===== src/rtl/hazard_stall_controller_if.sv =====
// Signal bundle between the ID/EX pipeline logic and the hazard/stall sequencer.
// The master side supplies decode/EX status; the slave side returns pipeline enables.
interface hazard_stall_controller_if;
  logic [4:0]  ID_Rs;
  logic [4:0]  ID_Rt;
  logic        ID_UsesRt;
  logic        ID_IsMul;
  logic        EX_MemRead;
  logic [4:0]  EX_Rt;
  logic        EX_BranchTaken;
  logic        PCWrite;
  logic        IFIDWrite;
  logic        IFIDFlush;
  logic        IDEXBubble;
  logic        IDEXHold;
  logic        MulBusy;
  logic [15:0] StallCount;

  modport master (
    output ID_Rs, ID_Rt, ID_UsesRt, ID_IsMul, EX_MemRead, EX_Rt, EX_BranchTaken,
    input  PCWrite, IFIDWrite, IFIDFlush, IDEXBubble, IDEXHold, MulBusy, StallCount
  );

  modport slave (
    input  ID_Rs, ID_Rt, ID_UsesRt, ID_IsMul, EX_MemRead, EX_Rt, EX_BranchTaken,
    output PCWrite, IFIDWrite, IFIDFlush, IDEXBubble, IDEXHold, MulBusy, StallCount
  );
endinterface


===== src/rtl/hazard_stall_controller.sv =====
// Hazard and stall sequencer for the 5-stage core: load-use stalls, taken-branch
// flushes, multi-cycle MUL occupancy of EX, and a saturating stall-cycle counter.
module hazard_stall_controller #(
  parameter int MUL_LAT = 4
) (
  input  logic                      Clk,
  input  logic                      Rst,
  hazard_stall_controller_if.slave  bus
);

  typedef enum logic [0:0] {
    RUN      = 1'b0,
    MUL_WAIT = 1'b1
  } state_t;

  localparam logic [3:0] MUL_INIT  = 4'(MUL_LAT - 1);
  localparam logic       MUL_MULTI = (MUL_LAT > 1) ? 1'b1 : 1'b0;

  state_t      state_r;
  state_t      state_nxt_s;
  logic [3:0]  cnt_r;
  logic [3:0]  cnt_nxt_s;
  logic [15:0] stall_cnt_r;

  logic        load_use_s;
  logic        pc_write_s;
  logic        ifid_write_s;
  logic        ifid_flush_s;
  logic        idex_bubble_s;
  logic        idex_hold_s;
  logic        mul_busy_s;

  // Load in EX whose destination is a source of the instruction in ID.
  always_comb begin
    load_use_s = bus.EX_MemRead && (bus.EX_Rt != 5'd0) &&
                 ((bus.EX_Rt == bus.ID_Rs) || (bus.ID_UsesRt && (bus.EX_Rt == bus.ID_Rt)));
  end

  // Next-state and control outputs; reset forces a flush/bubble with the front end frozen.
  always_comb begin
    state_nxt_s   = state_r;
    cnt_nxt_s     = cnt_r;
    pc_write_s    = 1'b0;
    ifid_write_s  = 1'b0;
    ifid_flush_s  = 1'b0;
    idex_bubble_s = 1'b0;
    idex_hold_s   = 1'b0;
    mul_busy_s    = 1'b0;
    if (Rst) begin
      state_nxt_s   = RUN;
      cnt_nxt_s     = 4'd0;
      ifid_flush_s  = 1'b1;
      idex_bubble_s = 1'b1;
    end else begin
      case (state_r)
        RUN: begin
          if (bus.EX_BranchTaken) begin
            pc_write_s    = 1'b1;
            ifid_write_s  = 1'b1;
            ifid_flush_s  = 1'b1;
            idex_bubble_s = 1'b1;
          end else if (load_use_s) begin
            idex_bubble_s = 1'b1;
          end else if (bus.ID_IsMul && MUL_MULTI) begin
            pc_write_s   = 1'b1;
            ifid_write_s = 1'b1;
            state_nxt_s  = MUL_WAIT;
            cnt_nxt_s    = MUL_INIT;
          end else begin
            pc_write_s   = 1'b1;
            ifid_write_s = 1'b1;
          end
        end
        MUL_WAIT: begin
          idex_hold_s = 1'b1;
          mul_busy_s  = 1'b1;
          // A zero count can only come from corruption; fall back to RUN rather than wrap.
          if (cnt_r <= 4'd1) begin
            state_nxt_s = RUN;
            cnt_nxt_s   = 4'd0;
          end else begin
            state_nxt_s = MUL_WAIT;
            cnt_nxt_s   = cnt_r - 4'd1;
          end
        end
        default: begin
          state_nxt_s   = RUN;
          cnt_nxt_s     = 4'd0;
          idex_bubble_s = 1'b1;
        end
      endcase
    end
  end

  // FSM state and MUL countdown registers.
  always_ff @(posedge Clk or posedge Rst) begin
    if (Rst) begin
      state_r <= RUN;
      cnt_r   <= 4'd0;
    end else begin
      state_r <= state_nxt_s;
      cnt_r   <= cnt_nxt_s;
    end
  end

  // Saturating count of cycles in which the PC was held.
  always_ff @(posedge Clk or posedge Rst) begin
    if (Rst) begin
      stall_cnt_r <= 16'd0;
    end else if (!pc_write_s && (stall_cnt_r != 16'hFFFF)) begin
      stall_cnt_r <= stall_cnt_r + 16'd1;
    end else begin
      stall_cnt_r <= stall_cnt_r;
    end
  end

  assign bus.PCWrite    = pc_write_s;
  assign bus.IFIDWrite  = ifid_write_s;
  assign bus.IFIDFlush  = ifid_flush_s;
  assign bus.IDEXBubble = idex_bubble_s;
  assign bus.IDEXHold   = idex_hold_s;
  assign bus.MulBusy    = mul_busy_s;
  assign bus.StallCount = stall_cnt_r;

endmodule


===== src/flat_wrapper.sv =====
// flat-port wrapper written by rule: the top's interface ports become plain ports
module hazard_stall_controller_flat 
#(
  parameter int MUL_LAT = 4
)
  (Clk, Rst, bus_ID_Rs, bus_ID_Rt, bus_ID_UsesRt, bus_ID_IsMul, bus_EX_MemRead, bus_EX_Rt, bus_EX_BranchTaken, bus_PCWrite, bus_IFIDWrite, bus_IFIDFlush, bus_IDEXBubble, bus_IDEXHold, bus_MulBusy, bus_StallCount);
  hazard_stall_controller_if bus_i ();
  input  logic Clk;
  input  logic Rst;
  input wire logic [$bits(bus_i.ID_Rs)-1:0] bus_ID_Rs;
  input wire logic [$bits(bus_i.ID_Rt)-1:0] bus_ID_Rt;
  input wire logic [$bits(bus_i.ID_UsesRt)-1:0] bus_ID_UsesRt;
  input wire logic [$bits(bus_i.ID_IsMul)-1:0] bus_ID_IsMul;
  input wire logic [$bits(bus_i.EX_MemRead)-1:0] bus_EX_MemRead;
  input wire logic [$bits(bus_i.EX_Rt)-1:0] bus_EX_Rt;
  input wire logic [$bits(bus_i.EX_BranchTaken)-1:0] bus_EX_BranchTaken;
  output wire logic [$bits(bus_i.PCWrite)-1:0] bus_PCWrite;
  output wire logic [$bits(bus_i.IFIDWrite)-1:0] bus_IFIDWrite;
  output wire logic [$bits(bus_i.IFIDFlush)-1:0] bus_IFIDFlush;
  output wire logic [$bits(bus_i.IDEXBubble)-1:0] bus_IDEXBubble;
  output wire logic [$bits(bus_i.IDEXHold)-1:0] bus_IDEXHold;
  output wire logic [$bits(bus_i.MulBusy)-1:0] bus_MulBusy;
  output wire logic [$bits(bus_i.StallCount)-1:0] bus_StallCount;
  assign bus_i.ID_Rs = bus_ID_Rs;
  assign bus_i.ID_Rt = bus_ID_Rt;
  assign bus_i.ID_UsesRt = bus_ID_UsesRt;
  assign bus_i.ID_IsMul = bus_ID_IsMul;
  assign bus_i.EX_MemRead = bus_EX_MemRead;
  assign bus_i.EX_Rt = bus_EX_Rt;
  assign bus_i.EX_BranchTaken = bus_EX_BranchTaken;
  assign bus_PCWrite = bus_i.PCWrite;
  assign bus_IFIDWrite = bus_i.IFIDWrite;
  assign bus_IFIDFlush = bus_i.IFIDFlush;
  assign bus_IDEXBubble = bus_i.IDEXBubble;
  assign bus_IDEXHold = bus_i.IDEXHold;
  assign bus_MulBusy = bus_i.MulBusy;
  assign bus_StallCount = bus_i.StallCount;
  hazard_stall_controller #(.MUL_LAT(MUL_LAT)) u_core (.Clk(Clk), .Rst(Rst), .bus(bus_i));
endmodule

===== config.mk =====
export PLATFORM = asap7
export DESIGN_NAME = hazard_stall_controller_flat
export DESIGN_NICKNAME = d
export VERILOG_FILES = /design/src/rtl/hazard_stall_controller_if.sv /design/src/rtl/hazard_stall_controller.sv /design/src/flat_wrapper.sv
export SDC_FILE = /design/constraint.sdc
export NUM_CORES = 1
export LEC_CHECK = 0
export BUFFER_PORTS_ARGS = -buffer_cell BUFx2_ASAP7_75t_R
export CORE_MARGIN = 0.5
export CORE_UTILIZATION = 47
export CORNER = TC
export DETAILED_ROUTE_END_ITERATION = 10
export PLACE_DENSITY = 0.75
export SETUP_SLACK_MARGIN = 5.0
export SLEW_MARGIN = 5
export SYNTH_ARGS = -nofsm -noshare
export SYNTH_HDL_FRONTEND = slang
export SYNTH_SLANG_ARGS = --single-unit

===== constraint.sdc =====
# times in ps, capacitances in fF
create_clock -name Clk -period 300 [get_ports Clk]
set_clock_uncertainty 5 [all_clocks]
set_input_delay 30 -clock Clk [delete_from_list [all_inputs] [get_ports Clk]]
set_output_delay 30 -clock Clk [all_outputs]
set_load 3 [all_outputs]

==> results of run 1 <==
-- registers in the layout (all words and copies together), names as in the netlist --
signal	count
u_core.cnt_r	4
u_core.state_r	1
u_core.bus.StallCount	16
-- how the worst max path moves through the flow --
stage | from | end | slack, ps | depth (start not counted)
floorplan | u_core.bus.StallCount[0]$_DFFE_PP0P_ | u_core.bus.StallCount[12]$_DFFE_PP0P_ | -25 | 7
global placement | u_core.bus.StallCount[4]$_DFFE_PP0P_ | u_core.bus.StallCount[11]$_DFFE_PP0P_ | -14 | 6
detailed placement | u_core.bus.StallCount[4]$_DFFE_PP0P_ | u_core.bus.StallCount[11]$_DFFE_PP0P_ | -20 | 6
CTS | u_core.bus.StallCount[4]$_DFFE_PP0P_ | u_core.bus.StallCount[9]$_DFFE_PP0P_ | -2 | 6
global route | u_core.bus.StallCount[4]$_DFFE_PP0P_ | u_core.bus.StallCount[9]$_DFFE_PP0P_ | -9 | 6
finish | u_core.bus.StallCount[4]$_DFFE_PP0P_ | u_core.bus.StallCount[11]$_DFFE_PP0P_ | -3 | 6
-- Yosys cell counts, types with 3 or more instances --
| cell type | n |
|---|---|
| INVx1 | 27 |
| DFFASRHQNx1 | 21 |
| XNOR2x1 | 11 |
| XNOR2x2 | 10 |
| AND3x1 | 8 |
| OR3x1 | 7 |
| NAND2x1 | 6 |
| AND4x1 | 5 |
| AO21x1 | 5 |
| AOI21x1 | 5 |
| AND2x2 | 3 |
| AND5x1 | 3 |
| BUFx2 | 3 |
| NOR2x1 | 3 |
| OR4x1 | 3 |
-- critical path: cells and delay by family, from the launching register on --
kind	cells	cell delay, ps
AOI/OAI and AO/OA	1	14
and+or+nand+nor	5	199
DFF	1	67
-- power groups by stage --
stage | Combinational [W] | Sequential [W] | Clock, W
5_1_grt | 0.000187 | 0.000128 | 0.0000540
6_report | 0.000178 | 0.000126 | 0.0000504
3_5_place_dp | 0.000179 | 0.000129 | 0
2_1_floorplan | 0.0000971 | 0.000140 | 0
4_1_cts | 0.000179 | 0.000126 | 0.0000512
3_3_place_gp | 0.000177 | 0.000129 | 0
-- timing repair --
| item | 4_1_cts | 5_1_grt |
|---|---|---|
| endpoints found under the setup margin | 14 | 15 |
| setup buffers | 1 | 1 |
| pin swaps | 3 | 3 |
| gates resized for setup | 2 | 1 |
| gates cloned | 1 | 0 |
-- cells by family after synthesis --
family          Yosys count  share of synthesized area [%]
compound gates           19                          11.04
xor+xnor                 21                          18.29
buf+inv                  31                          8.012
flops                    21                          41.27
other cells               1                         0.2268
simple gates             43                          21.16
-- metal layers --
metal | part of all wire (%) | vias to the layer above | track usage [%]
M1 | - | 573 | -
M2 | 36 | 784 | 20.15
M3 | 50 | 93 | 18.27
M4 | 8.6 | 23 | 2.502
M5 | 4.9 | 0 | 3.593
M6 | 0 | 0 | 0
M7 | 0 | - | 0
-- stage by stage --
step / setup slack (ps) / instances
2_1_floorplan: -25.36 / 156
3_3_place_gp: -13.74 / 257
3_5_place_dp: -20.46 / 257
4_1_cts: -2.172 / 263
5_1_grt: -8.919 / 264
6_report: -2.708 / 264
-- area by class of cell --
cell class | count | area [µm²]
tie cells | 21 | 0.9185
multi-input cells | 84 | 9.914
fillers | 220 | 12.70
inverters | 27 | 1.196
clock buffers | 4 | 0.4228
well taps | 46 | 1.341
repair buffers | 61 | 4.782
flip-flops and latches | 21 | 7.961
-- cell usage in the layout, fill, tap and decap left out, types with 2 or more instances in the layout --
| cell | netlist | layout |
|---|---|---|
| AND2x2 | 3 | 3 |
| AND3x1 | 8 | 8 |
| INVx1 | 27 | 26 |
| OR5x1 | 2 | 2 |
| OAI21x1 | 2 | 2 |
| AND5x1 | 3 | 3 |
| OR3x1 | 7 | 6 |
| NAND2x1 | 6 | 6 |
| XNOR2x2 | 10 | 10 |
| AOI22x1 | 2 | 2 |
| TIEHIx1 | 1 | 21 |
| XNOR2x1 | 11 | 11 |
| OA211x2 | 2 | 2 |
| OR4x1 | 3 | 3 |
| BUFx2 | 3 | 45 |
| AND4x1 | 5 | 5 |
| AO21x1 | 5 | 5 |
| OA21x2 | 2 | 2 |
| AOI21x1 | 5 | 5 |
| OR3x2 | 0 | 2 |
| NOR2x1 | 3 | 2 |
| BUFx3 | 0 | 18 |
| OR2x2 | 2 | 2 |
| DFFASRHQNx1 | 21 | 21 |
==> PnR_summary.wiki, run 1 <==
{| class="wikitable"
! Metric !! Value
|-
| Ys flop type || DFFASRHQNx1
|-
| Layout cell share with drive strength beyond 1 || 40.83%
|-
| Share of synthesized registers carrying an async set or reset || 100.0%
|-
| RSZ-0062 raised after global routing || true
|-
| Portion of the post-synthesis area used by sequential elements || 41.27%
|-
| Number of global-route vias before repair || 1487
|-
| Switching power share of the total || 37.86%
|-
| Worst reg-to-reg setup slack || -3 ps
|-
| Final-stage net count || 240
|-
| Drt initial violations || 49
|-
| Count of maximum capacitance violations || 0
|-
| Highest clock rate || 3304 MHz
|-
| Cell leakage power || 18.88 nW
|-
| CTS Root Cell || BUFx2
|-
| Average wire length per cell after detail routing || 1.314 µm
|-
| TritonCTS clock tree || done
|-
| Hold violation count in the final report || 0
|-
| Share of total power in combinational logic || 50.3%
|-
| Chip Width || 7.406 µm
|-
| Part of the power in registers || 35.5%
|-
| Sw power || 0.0001344 W
|-
| Max stage delay on crit path || 67 ps
|-
| DR pass1 iterations || 3
|-
| Detailed-route wire length || 347 µm
|-
| Antenna fix cells || 0
|-
| Required @ worst endpoint || 326 ps
|-
| Total GRT Usage || 9.065%
|-
| Top cell type by total area after synthesis || DFFASRHQNx1
|-
| Most prevalent standard cell on the critical path || OR3x1
|-
| Cell Chain, Critical Path || OR5x1 -> OR3x1 -> OR3x1 -> OR3x2 -> AND2x4 -> AOI22x1
|-
| Total number of clock tree sinks || 21
|-
| Share of the cycle needed by the critical path after routing || 100.9%
|-
| Smallest hold slack || 3.335 ps
|-
| Kind of critical path || register to register
|-
| Grt ovf || 0
|-
| Failing checks || setup timing
|-
| Relative area change from synthesis to final layout || 37.57%
|-
| Area of the placeable core || 39.23 µm²
|-
| I/O Pins || 43
|-
| Maximum number of pins on one net before global-route repair || 24
|-
| Global-route wire length before repair || 605 µm
|-
| Largest fanout of any net on the critical path || 6
|-
| Total non-filler cell area in the finished layout || 26.54 µm²
|-
| Status || complete, but fails checks
|-
| Count of warnings emitted by yosys || 1
|-
| Worst Reg-to-Reg Cells || 6
|-
| Minimum clock period after layout || 302.7 ps
|-
| Worst flop-to-flop path startpoint || u_core.bus.StallCount[4]$_DFFE_PP0P_
|-
| Avg Synthesized Cell Area || 0.1418 µm²
|-
| Routed vias || 1473
|-
| Total M3 wirelength after detailed routing || 173 µm
|-
| Worst path arrival time || 329 ps
|-
| Path type of the worst min-delay path || input pin to async pin
|-
| Cell Area, Placed || 25.76 µm²
|-
| Port-buffer cells || 42
|-
| Per-cell via count in the routed design || 5.580
|-
| Cell row count || 23
|-
| Total power of the final layout || 0.0003551 W
|-
| Transition time at the pin with the least slew margin || 69.15 ps
|-
| Clock share of power || 14.2%
|-
| Number of buffers inserted for hold repair after clock tree synthesis || 0
|-
| Pins over their slew limit || 0
|-
| DRC violations left || 0
|-
| Routability-driven placement congestion ratio || 0.5202
|-
| Dpl hpwl || 285.7 µm
|-
| Final count of negative-setup-slack endpoints || 4
|-
| Deepest clock path buffer count || 2
|-
| Launching element type of the critical path || register
|-
| Power density cells || 13380 mW/mm²
|-
| Library cells used by synthesis || 25
|-
| Wire length on M2 || 126 µm
|-
| Standard cell with the maximum stage delay on the critical path || DFFASRHQNx1
|-
| Later-pin clock latency in the skew report || 49 ps
|-
| Clock-pin slew on the worst setup and hold paths || 36 ps
|-
| Clock H-tree levels || 1
|-
| Die Y || 7.406 µm
|-
| Total internal power || 0.0002206 W
|-
| Antenna Violating Nets Remaining || 0
|-
| TritonCTS Buffers || 3
|-
| Area of the die || 54.85 µm²
|-
| Leading cell types by total area after synthesis || DFFASRHQNx1 (41%), XNOR2x1 (10%), XNOR2x2 (8.3%)
|-
| Final TNS setup || -6.710 ps
|-
| Terminus of the critical flop-to-flop path || u_core.bus.StallCount[11]$_DFFE_PP0P_
|-
| Gate count of the mapped netlist || 136
|-
| Share of the synthesized area in the top cell type || 41.27%
|-
| Post-synthesis sequential element count || 21
|-
| Final WS setup || -2.708 ps
|-
| Netlist area before placement || 19.29 µm²
|-
| Routed wl M4 || 30 µm
|-
| Starting Density || 49.16%
|-
| Maximum ir drop on the vdd rail || 0.004026 V
|-
| Worst rel slew slack || 78.39%
|-
| Utilization after layout || 67.63%
|-
| Crit end category || register
|}
Power figures use the tool's default switching activity.
==> run 2, diff against run 1 <==
CORE_ASPECT_RATIO = 1.2   (was not set)
CORE_MARGIN = not set   (was 0.5)
==> PnR_summary.wiki, run 2 (synthesized netlist as in run 1, its figures left out) <==
{| class="wikitable"
! Metric !! Value
|-
| Port-buffer cells || 42 (unchanged)
|-
| Crit end category || register
|-
| Worst Reg-to-Reg Cells || 6 (unchanged)
|-
| TritonCTS Buffers || 3 (unchanged)
|-
| Maximum number of pins on one net before global-route repair || 24 (unchanged)
|-
| Cell leakage power || 18.68 nW (-1.1%)
|-
| Layout cell share with drive strength beyond 1 || 41.82% (+0.99 points)
|-
| Hold violation count in the final report || 0 (unchanged)
|-
| Worst rel slew slack || 79.13% (+0.74 points)
|-
| Worst flop-to-flop path startpoint || u_core.bus.StallCount[3]$_DFFE_PP0P_
|-
| Starting Density || 49.46% (+0.29 points)
|-
| Pins over their slew limit || 0 (unchanged)
|-
| Transition time at the pin with the least slew margin || 66.77 ps (-2.374 ps)
|-
| Antenna Violating Nets Remaining || 0 (unchanged)
|-
| Total internal power || 0.0002194 W (-0.53%)
|-
| DRC violations left || 0 (unchanged)
|-
| Clock-pin slew on the worst setup and hold paths || 35 ps (about the same)
|-
| Final-stage net count || 242 (+0.83%)
|-
| Maximum ir drop on the vdd rail || 0.008852 V (+120%)
|-
| Worst path arrival time || 329 ps (about the same)
|-
| Power density cells || 13310 mW/mm² (-0.51%)
|-
| Cell Area, Placed || 25.82 µm² (+0.23%)
|-
| Drt initial violations || 4 (-92%)
|-
| Average wire length per cell after detail routing || 1.419 µm (+7.9%)
|-
| Kind of critical path || register to register
|-
| Chip Width || 7.848 µm (+6.0%)
|-
| TritonCTS clock tree || done
|-
| Grt ovf || 0 (unchanged)
|-
| Share of the cycle needed by the critical path after routing || 102.0% (+1.1 points)
|-
| Relative area change from synthesis to final layout || 38.17%
|-
| Detailed-route wire length || 383 µm (+10%)
|-
| Die Y || 9.018 µm (+22%)
|-
| DR pass1 iterations || 4 (+1)
|-
| Setup crit start || u_core.bus.StallCount[3]$_DFFE_PP0P_
|-
| Failing checks || setup timing
|-
| Total GRT Usage || 7.134% (-1.9 points)
|-
| I/O Pins || 43 (unchanged)
|-
| Dpl hpwl || 322.4 µm (+13%)
|-
| Final WS setup || -6.060 ps (-3.353 ps)
|-
| Number of global-route vias before repair || 1560 (+4.9%)
|-
| Area of the die || 70.77 µm² (+29%)
|-
| Routability-driven placement congestion ratio || 0.5284 (+1.6%)
|-
| Global-route wire length before repair || 644 µm (+6.4%)
|-
| Cell row count || 25 (+8.7%)
|-
| Number of buffers inserted for hold repair after clock tree synthesis || 0 (unchanged)
|-
| Status || complete, but fails checks
|-
| Smallest hold slack || 6.297 ps (+2.962 ps)
|-
| Launching element type of the critical path || register
|-
| Minimum clock period after layout || 306.1 ps (+3.353 ps)
|-
| Most used cells in the layout excluding fill and tap cells || BUFx2 (46), INVx1 (25), BUFx3 (21), DFFASRHQNx1 (21), TIEHIx1 (21)
|-
| Sw power || 0.0001353 W (+0.68%)
|-
| CTS Root Cell || BUFx2
|-
| Total non-filler cell area in the finished layout || 26.65 µm² (+0.44%)
|-
| Switching power share of the total || 38.15% (+0.29 points)
|-
| Total number of clock tree sinks || 21 (unchanged)
|-
| Count of maximum capacitance violations || 0 (unchanged)
|-
| Total power of the final layout || 0.0003548 W (about the same)
|-
| Per-cell via count in the routed design || 5.667 (+1.6%)
|-
| Final count of negative-setup-slack endpoints || 7 (+3)
|-
| Later-pin clock latency in the skew report || 47 ps (-3 ps)
|-
| Largest fanout of any net on the critical path || 6 (unchanged)
|-
| Path type of the worst min-delay path || input pin to async pin
|-
| Routed vias || 1530 (+3.9%)
|-
| Largest register FFs || 16 (unchanged)
|-
| RSZ-0062 raised after global routing || true
|-
| Highest clock rate || 3267 MHz (-1.1%)
|-
| Final TNS setup || -22.18 ps (-15.47 ps)
|-
| Antenna fix cells || 0 (unchanged)
|-
| Clock share of power || 10.7% (-3.5 points)
|-
| Fillcell total || 194 (-12%)
|-
| Share of total power in combinational logic || 54.4% (+4.1 points)
|-
| Required @ worst endpoint || 323 ps (-3 ps)
|-
| Part of the power in registers || 34.9% (-0.6 points)
|-
| Most common library cell in the layout ignoring fill and taps || BUFx2
|-
| Deepest clock path buffer count || 2 (unchanged)
|-
| Clock H-tree levels || 1 (unchanged)
|-
| Area of the placeable core || 39.00 µm² (-0.59%)
|}
## run 2: changes by cell type in the layout (fill, tap and decap cells not counted), sizes merged
cell	change
BUF	+2
## run 2: worst paths after layout
check	slack [ps]	to
max in group asynchronous	256	u_core.bus.StallCount[1]$_DFFE_PP0P_
min in group Clk	17	u_core.cnt_r[3]$_DFFE_PP0P_
min reg2reg	51	u_core.cnt_r[3]$_DFFE_PP0P_
max reg2reg	-6	u_core.bus.StallCount[11]$_DFFE_PP0P_
min	6	u_core.state_r$_DFF_PP0_
max	-6	u_core.bus.StallCount[11]$_DFFE_PP0P_
## run 2: power groups by stage
| stage | Combinational [W] | Clock [W] | Sequential, W |
|---|---|---|---|
| 2_1_floorplan | 0.0000971 | 0 | 0.000140 |
| 3_3_place_gp | 0.000185 | 0 | 0.000126 |
| 3_5_place_dp | 0.000187 | 0 | 0.000126 |
| 4_1_cts | 0.000191 | 0.0000392 | 0.000124 |
| 5_1_grt | 0.000202 | 0.0000411 | 0.000125 |
| 6_report | 0.000193 | 0.0000381 | 0.000124 |
## run 2: what timing repair did
item                       4_1_cts  5_1_grt
setup endpoints to repair       16       15
cloned                           1        0
hold endpoints to repair         0        0
setup buffers                    3        1
pin swaps                        2        6
gates resized for setup          3        1
## run 2: area by class of cell
class,instances,area [µm²],area share [%]
timing repair buffer,63,4.899,18.38
multi-input combinational,84,9.914,37.20
tap,50,1.458,5.470
tie,21,0.9185,3.446
clock buffer,4,0.2916,1.094
sequential,21,7.961,29.87
inverter,27,1.210,4.540
## run 2: per-stage QoR
stage                     setup slack, ps  utilization [%]  instances
after global placement             -12.40            66.21        261
after detailed placement           -17.03            66.21        261
after floorplan                    -25.36                -        156
after CTS                          -1.759            68.07        269
after global routing               -12.35            68.34        270
final                              -6.060            68.34        270
## run 2: layer usage
metal,GRT usage (%),share of wire (%),wire (µm)
M7,0,0,0
M6,0,0,0
M5,3.337,6.3,24
M4,1.816,8.4,32
M3,16.01,56,213
M2,13.35,29,112
## run 2: critical path, stage by stage (launching register included)
cell,delay (ps)
DFFASRHQNx1,68
OR5x1,54
OR3x1,34
OR3x1,38
OR3x2,46
AND2x4,28
AOI22x1,14
==> run 3, diff against run 2 <==
ABC_AREA = 1   (was not set)
CORE_UTILIZATION = 51   (was 47)
CTS_CLUSTER_DIAMETER = 5   (was not set)
PLACE_DENSITY = 0.77   (was 0.75)
==> PnR_summary.wiki, run 3 <==
{| class="wikitable"
! Metric !! Value
|-
| Wire length on M2 || 155 µm (+38%)
|-
| Final TNS setup || 0 ps (+22.18 ps)
|-
| Routability-driven placement congestion ratio || 0.5104 (-3.4%)
|-
| Share of synthesized registers carrying an async set or reset || 100.0% (unchanged)
|-
| Clock H-tree levels || 1 (unchanged)
|-
| Gate count of the mapped netlist || 207 (+52%)
|-
| Deepest clock path buffer count || 2 (unchanged)
|-
| Global-route wire length before repair || 827 µm (+28%)
|-
| Drt initial violations || 20 (+16)
|-
| Top cell type by total area after synthesis || DFFASRHQNx1
|-
| Sw power || 0.0001295 W (-4.3%)
|-
| Grt ovf || 0 (unchanged)
|-
| Maximum number of pins on one net before global-route repair || 24 (unchanged)
|-
| Count of warnings emitted by yosys || 1 (unchanged)
|-
| Later-pin clock latency in the skew report || 47 ps (about the same)
|-
| Total M3 wirelength after detailed routing || 260 µm (+22%)
|-
| Leading post-synthesis cells by instance count || INVx1 (39), OAI21x1 (32), NAND2x1 (22), DFFASRHQNx1 (21), NOR2x1 (16)
|-
| Part of the power in registers || 32.6% (-2.3 points)
|-
| Largest fanout of any net on the critical path || 8 (+2)
|-
| Netlist area before placement || 27.59 µm² (+43%)
|-
| Total GRT Usage || 7.123% (-0.011 points)
|-
| Final-stage net count || 312 (+29%)
|-
| Final count of negative-setup-slack endpoints || 0 (-7)
|-
| Library cells used by synthesis || 29 (+16%)
|-
| Pins over their slew limit || 0 (unchanged)
|-
| Transition time at the pin with the least slew margin || 68.89 ps (+2.120 ps)
|-
| Path type of the worst min-delay path || input pin to async pin
|-
| Area of the placeable core || 52.01 µm² (+33%)
|-
| Dominant cell by count in the synthesized netlist || INVx1
|-
| Routed wl M4 || 45 µm (+41%)
|-
| Worst path arrival time || 327 ps (-2 ps)
|-
| Clock share of power || 13.0% (+2.3 points)
|-
| Starting Density || 53.04% (+3.6 points)
|-
| Layout cell share with drive strength beyond 1 || 37.59% (-4.2 points)
|-
| Area of the die || 87.62 µm² (+24%)
|-
| Status || finished, final reports clean
|-
| Share of the synthesized area in the top cell type || 28.86% (-12 points)
|-
| Per-cell via count in the routed design || 5.603 (-1.1%)
|-
| Post-synthesis sequential element count || 21 (unchanged)
|-
| Kind of critical path || register to register
|-
| Launching element type of the critical path || register
|-
| Cell leakage power || 26.47 nW (+42%)
|-
| Crit end category || register
|-
| Fillcell total || 275 (+42%)
|-
| Leading cell types by total area after synthesis || DFFASRHQNx1 (29%), OAI21x1 (14%), NAND2x1 (7.0%)
|-
| Dpl hpwl || 379.2 µm (+18%)
|-
| Avg Synthesized Cell Area || 0.1333 µm² (-6.0%)
|-
| Power density cells || 8373 mW/mm² (-37%)
|-
| Hold violation count in the final report || 0 (unchanged)
|-
| Count of maximum capacitance violations || 0 (unchanged)
|-
| Chip Width || 8.713 µm (+11%)
|-
| Maximum ir drop on the vdd rail || 0.002687 V (-70%)
|-
| Share of the cycle needed by the critical path after routing || 96.22% (-5.8 points)
|-
| Ys flop type || DFFASRHQNx1
|-
| Relative area change from synthesis to final layout || 27.80%
|-
| Portion of the post-synthesis area used by sequential elements || 28.86% (-12 points)
|-
| DR pass1 iterations || 3 (-1)
|-
| Total internal power || 0.0001657 W (-25%)
|-
| Average wire length per cell after detail routing || 1.385 µm (-2.4%)
|-
| Total number of clock tree sinks || 21 (unchanged)
|-
| Highest clock rate || 3464 MHz (+6.0%)
|-
| Most used cells in the layout excluding fill and tap cells || BUFx2 (46), INVx1 (38), OAI21x1 (32)
|-
| TritonCTS clock tree || done
|-
| RSZ-0062 raised after global routing || false
|-
| Port-buffer cells || 42 (unchanged)
|-
| DRC violations left || 0 (unchanged)
|-
| Total power of the final layout || 0.0002952 W (-17%)
|-
| Worst rel slew slack || 78.47% (-0.66 points)
|-
| Required @ worst endpoint || 339 ps (+15 ps)
|-
| Number of global-route vias before repair || 2045 (+31%)
|-
| I/O Pins || 43 (unchanged)
|-
| CTS Root Cell || BUFx2
|-
| TritonCTS Buffers || 3 (unchanged)
|-
| Detailed-route wire length || 482 µm (+26%)
|-
| Antenna Violating Nets Remaining || 0 (unchanged)
|-
| Switching power share of the total || 43.87% (+5.7 points)
|-
| Most common library cell in the layout ignoring fill and taps || BUFx2
|-
| Highest metal used || M5
|-
| Cell row count || 29 (+16%)
|-
| Antenna fix cells || 0 (unchanged)
|-
| Largest register FFs || 16 (unchanged)
|-
| Clock-pin slew on the worst setup and hold paths || 35 ps (about the same)
|-
| Minimum clock period after layout || 288.7 ps (-17.39 ps)
|-
| Share of total power in combinational logic || 54.4% (about the same)
|-
| Routed vias || 1950 (+27%)
|-
| Die Y || 10.06 µm (+12%)
|}
run 3: kinds of logic (layout without fill, tap and decap cells):
kind of cell | after synthesis | after routing | share of synthesized area (%)
xor gates and xnor gates | 15 | 15 | 8.774
other | 1 | 21 | 0.1586
AOI/OAI and AO/OA | 55 | 55 | 22.94
buffers and inverters | 50 | 112 | 10.20
and+or+nand+nor | 65 | 66 | 29.07
DFF | 21 | 21 | 28.86
run 3: cell type report:
type / count / area (µm²) / share of cell area (%)
repair buffers: 64 / 5.278 / 14.97
flip-flops and latches: 21 / 7.961 / 22.58
tie cells: 21 / 0.9185 / 2.605
well taps: 58 / 1.691 / 4.797
inverters: 44 / 2.012 / 5.707
multi-input cells: 136 / 17.10 / 48.51
clock buffers: 4 / 0.2916 / 0.8271
run 3: critical path, cell delays in order, from the launching register on:
cell         delay (ps)
DFFASRHQNx1          81
BUFx6f               27
NOR3x2               16
NAND3x2              27
NOR3x2               20
NAND3x2              30
NOR2x2               21
BUFx6f               26
OAI21x1              17
OAI21x1              14
run 3: repair_timing:
| item | 4_1_cts | 5_1_grt |
|---|---|---|
| hold buffers | 0 | 0 |
| pin swaps | 0 | 8 |
| endpoints found under the setup margin | 16 | 16 |
| setup buffers | 7 | 7 |
| gates resized for setup | 0 | 4 |
| gates cloned | 0 | 1 |
run 3: stage by stage:
step	hold WS [ps]	area [µm²]	utilization [%]	setup WS [ps]	instances
6_report	11.58	35.25	67.79	11.33	348
5_1_grt	10.97	35.25	67.79	4.409	348
4_1_cts	9.305	34.29	65.94	5.265	340
3_5_place_dp	50.64	33.15	63.75	-6.007	329
3_3_place_gp	50.17	33.15	63.75	2.114	329
2_1_floorplan	48.77	28.46	-	9.933	227
run 3: power groups by stage:
stage / Clock (W) / Sequential [W] / Combinational (W)
2_1_floorplan: 0 / 0.000100 / 0.000112
3_3_place_gp: 0 / 0.000103 / 0.000138
3_5_place_dp: 0 / 0.000104 / 0.000139
4_1_cts: 0.0000397 / 0.0000965 / 0.000155
5_1_grt: 0.0000421 / 0.0000974 / 0.000168
6_report: 0.0000385 / 0.0000962 / 0.000160
run 3: final timing paths:
path / to / slack [ps] / from / depth (start not counted)
worst max-delay path: u_core.bus.StallCount[8]$_DFFE_PP0P_ / 11 / u_core.bus.StallCount[0]$_DFFE_PP0P_ / 9
worst min-delay path: u_core.cnt_r[3]$_DFFE_PP0P_ / 12 / Rst / 3
worst max register to register: u_core.bus.StallCount[8]$_DFFE_PP0P_ / 11 / u_core.bus.StallCount[0]$_DFFE_PP0P_ / 9
worst min register to register: u_core.bus.StallCount[15]$_DFFE_PP0P_ / 49 / u_core.bus.StallCount[15]$_DFFE_PP0P_ / 1
max in group asynchronous: u_core.bus.StallCount[11]$_DFFE_PP0P_ / 251 / Rst / 3
min in group Clk: u_core.cnt_r[3]$_DFFE_PP0P_ / 15 / Rst / 4
run 3: layer usage:
| metal | up-vias | GRT usage [%] |
|---|---|---|
| M6 | 0 | 0 |
| M5 | 0 | 2.365 |
| M4 | 25 | 2.091 |
| M1 | 788 | - |
| M7 | - | 0 |
| M3 | 92 | 16.15 |
| M2 | 1045 | 13.78 |
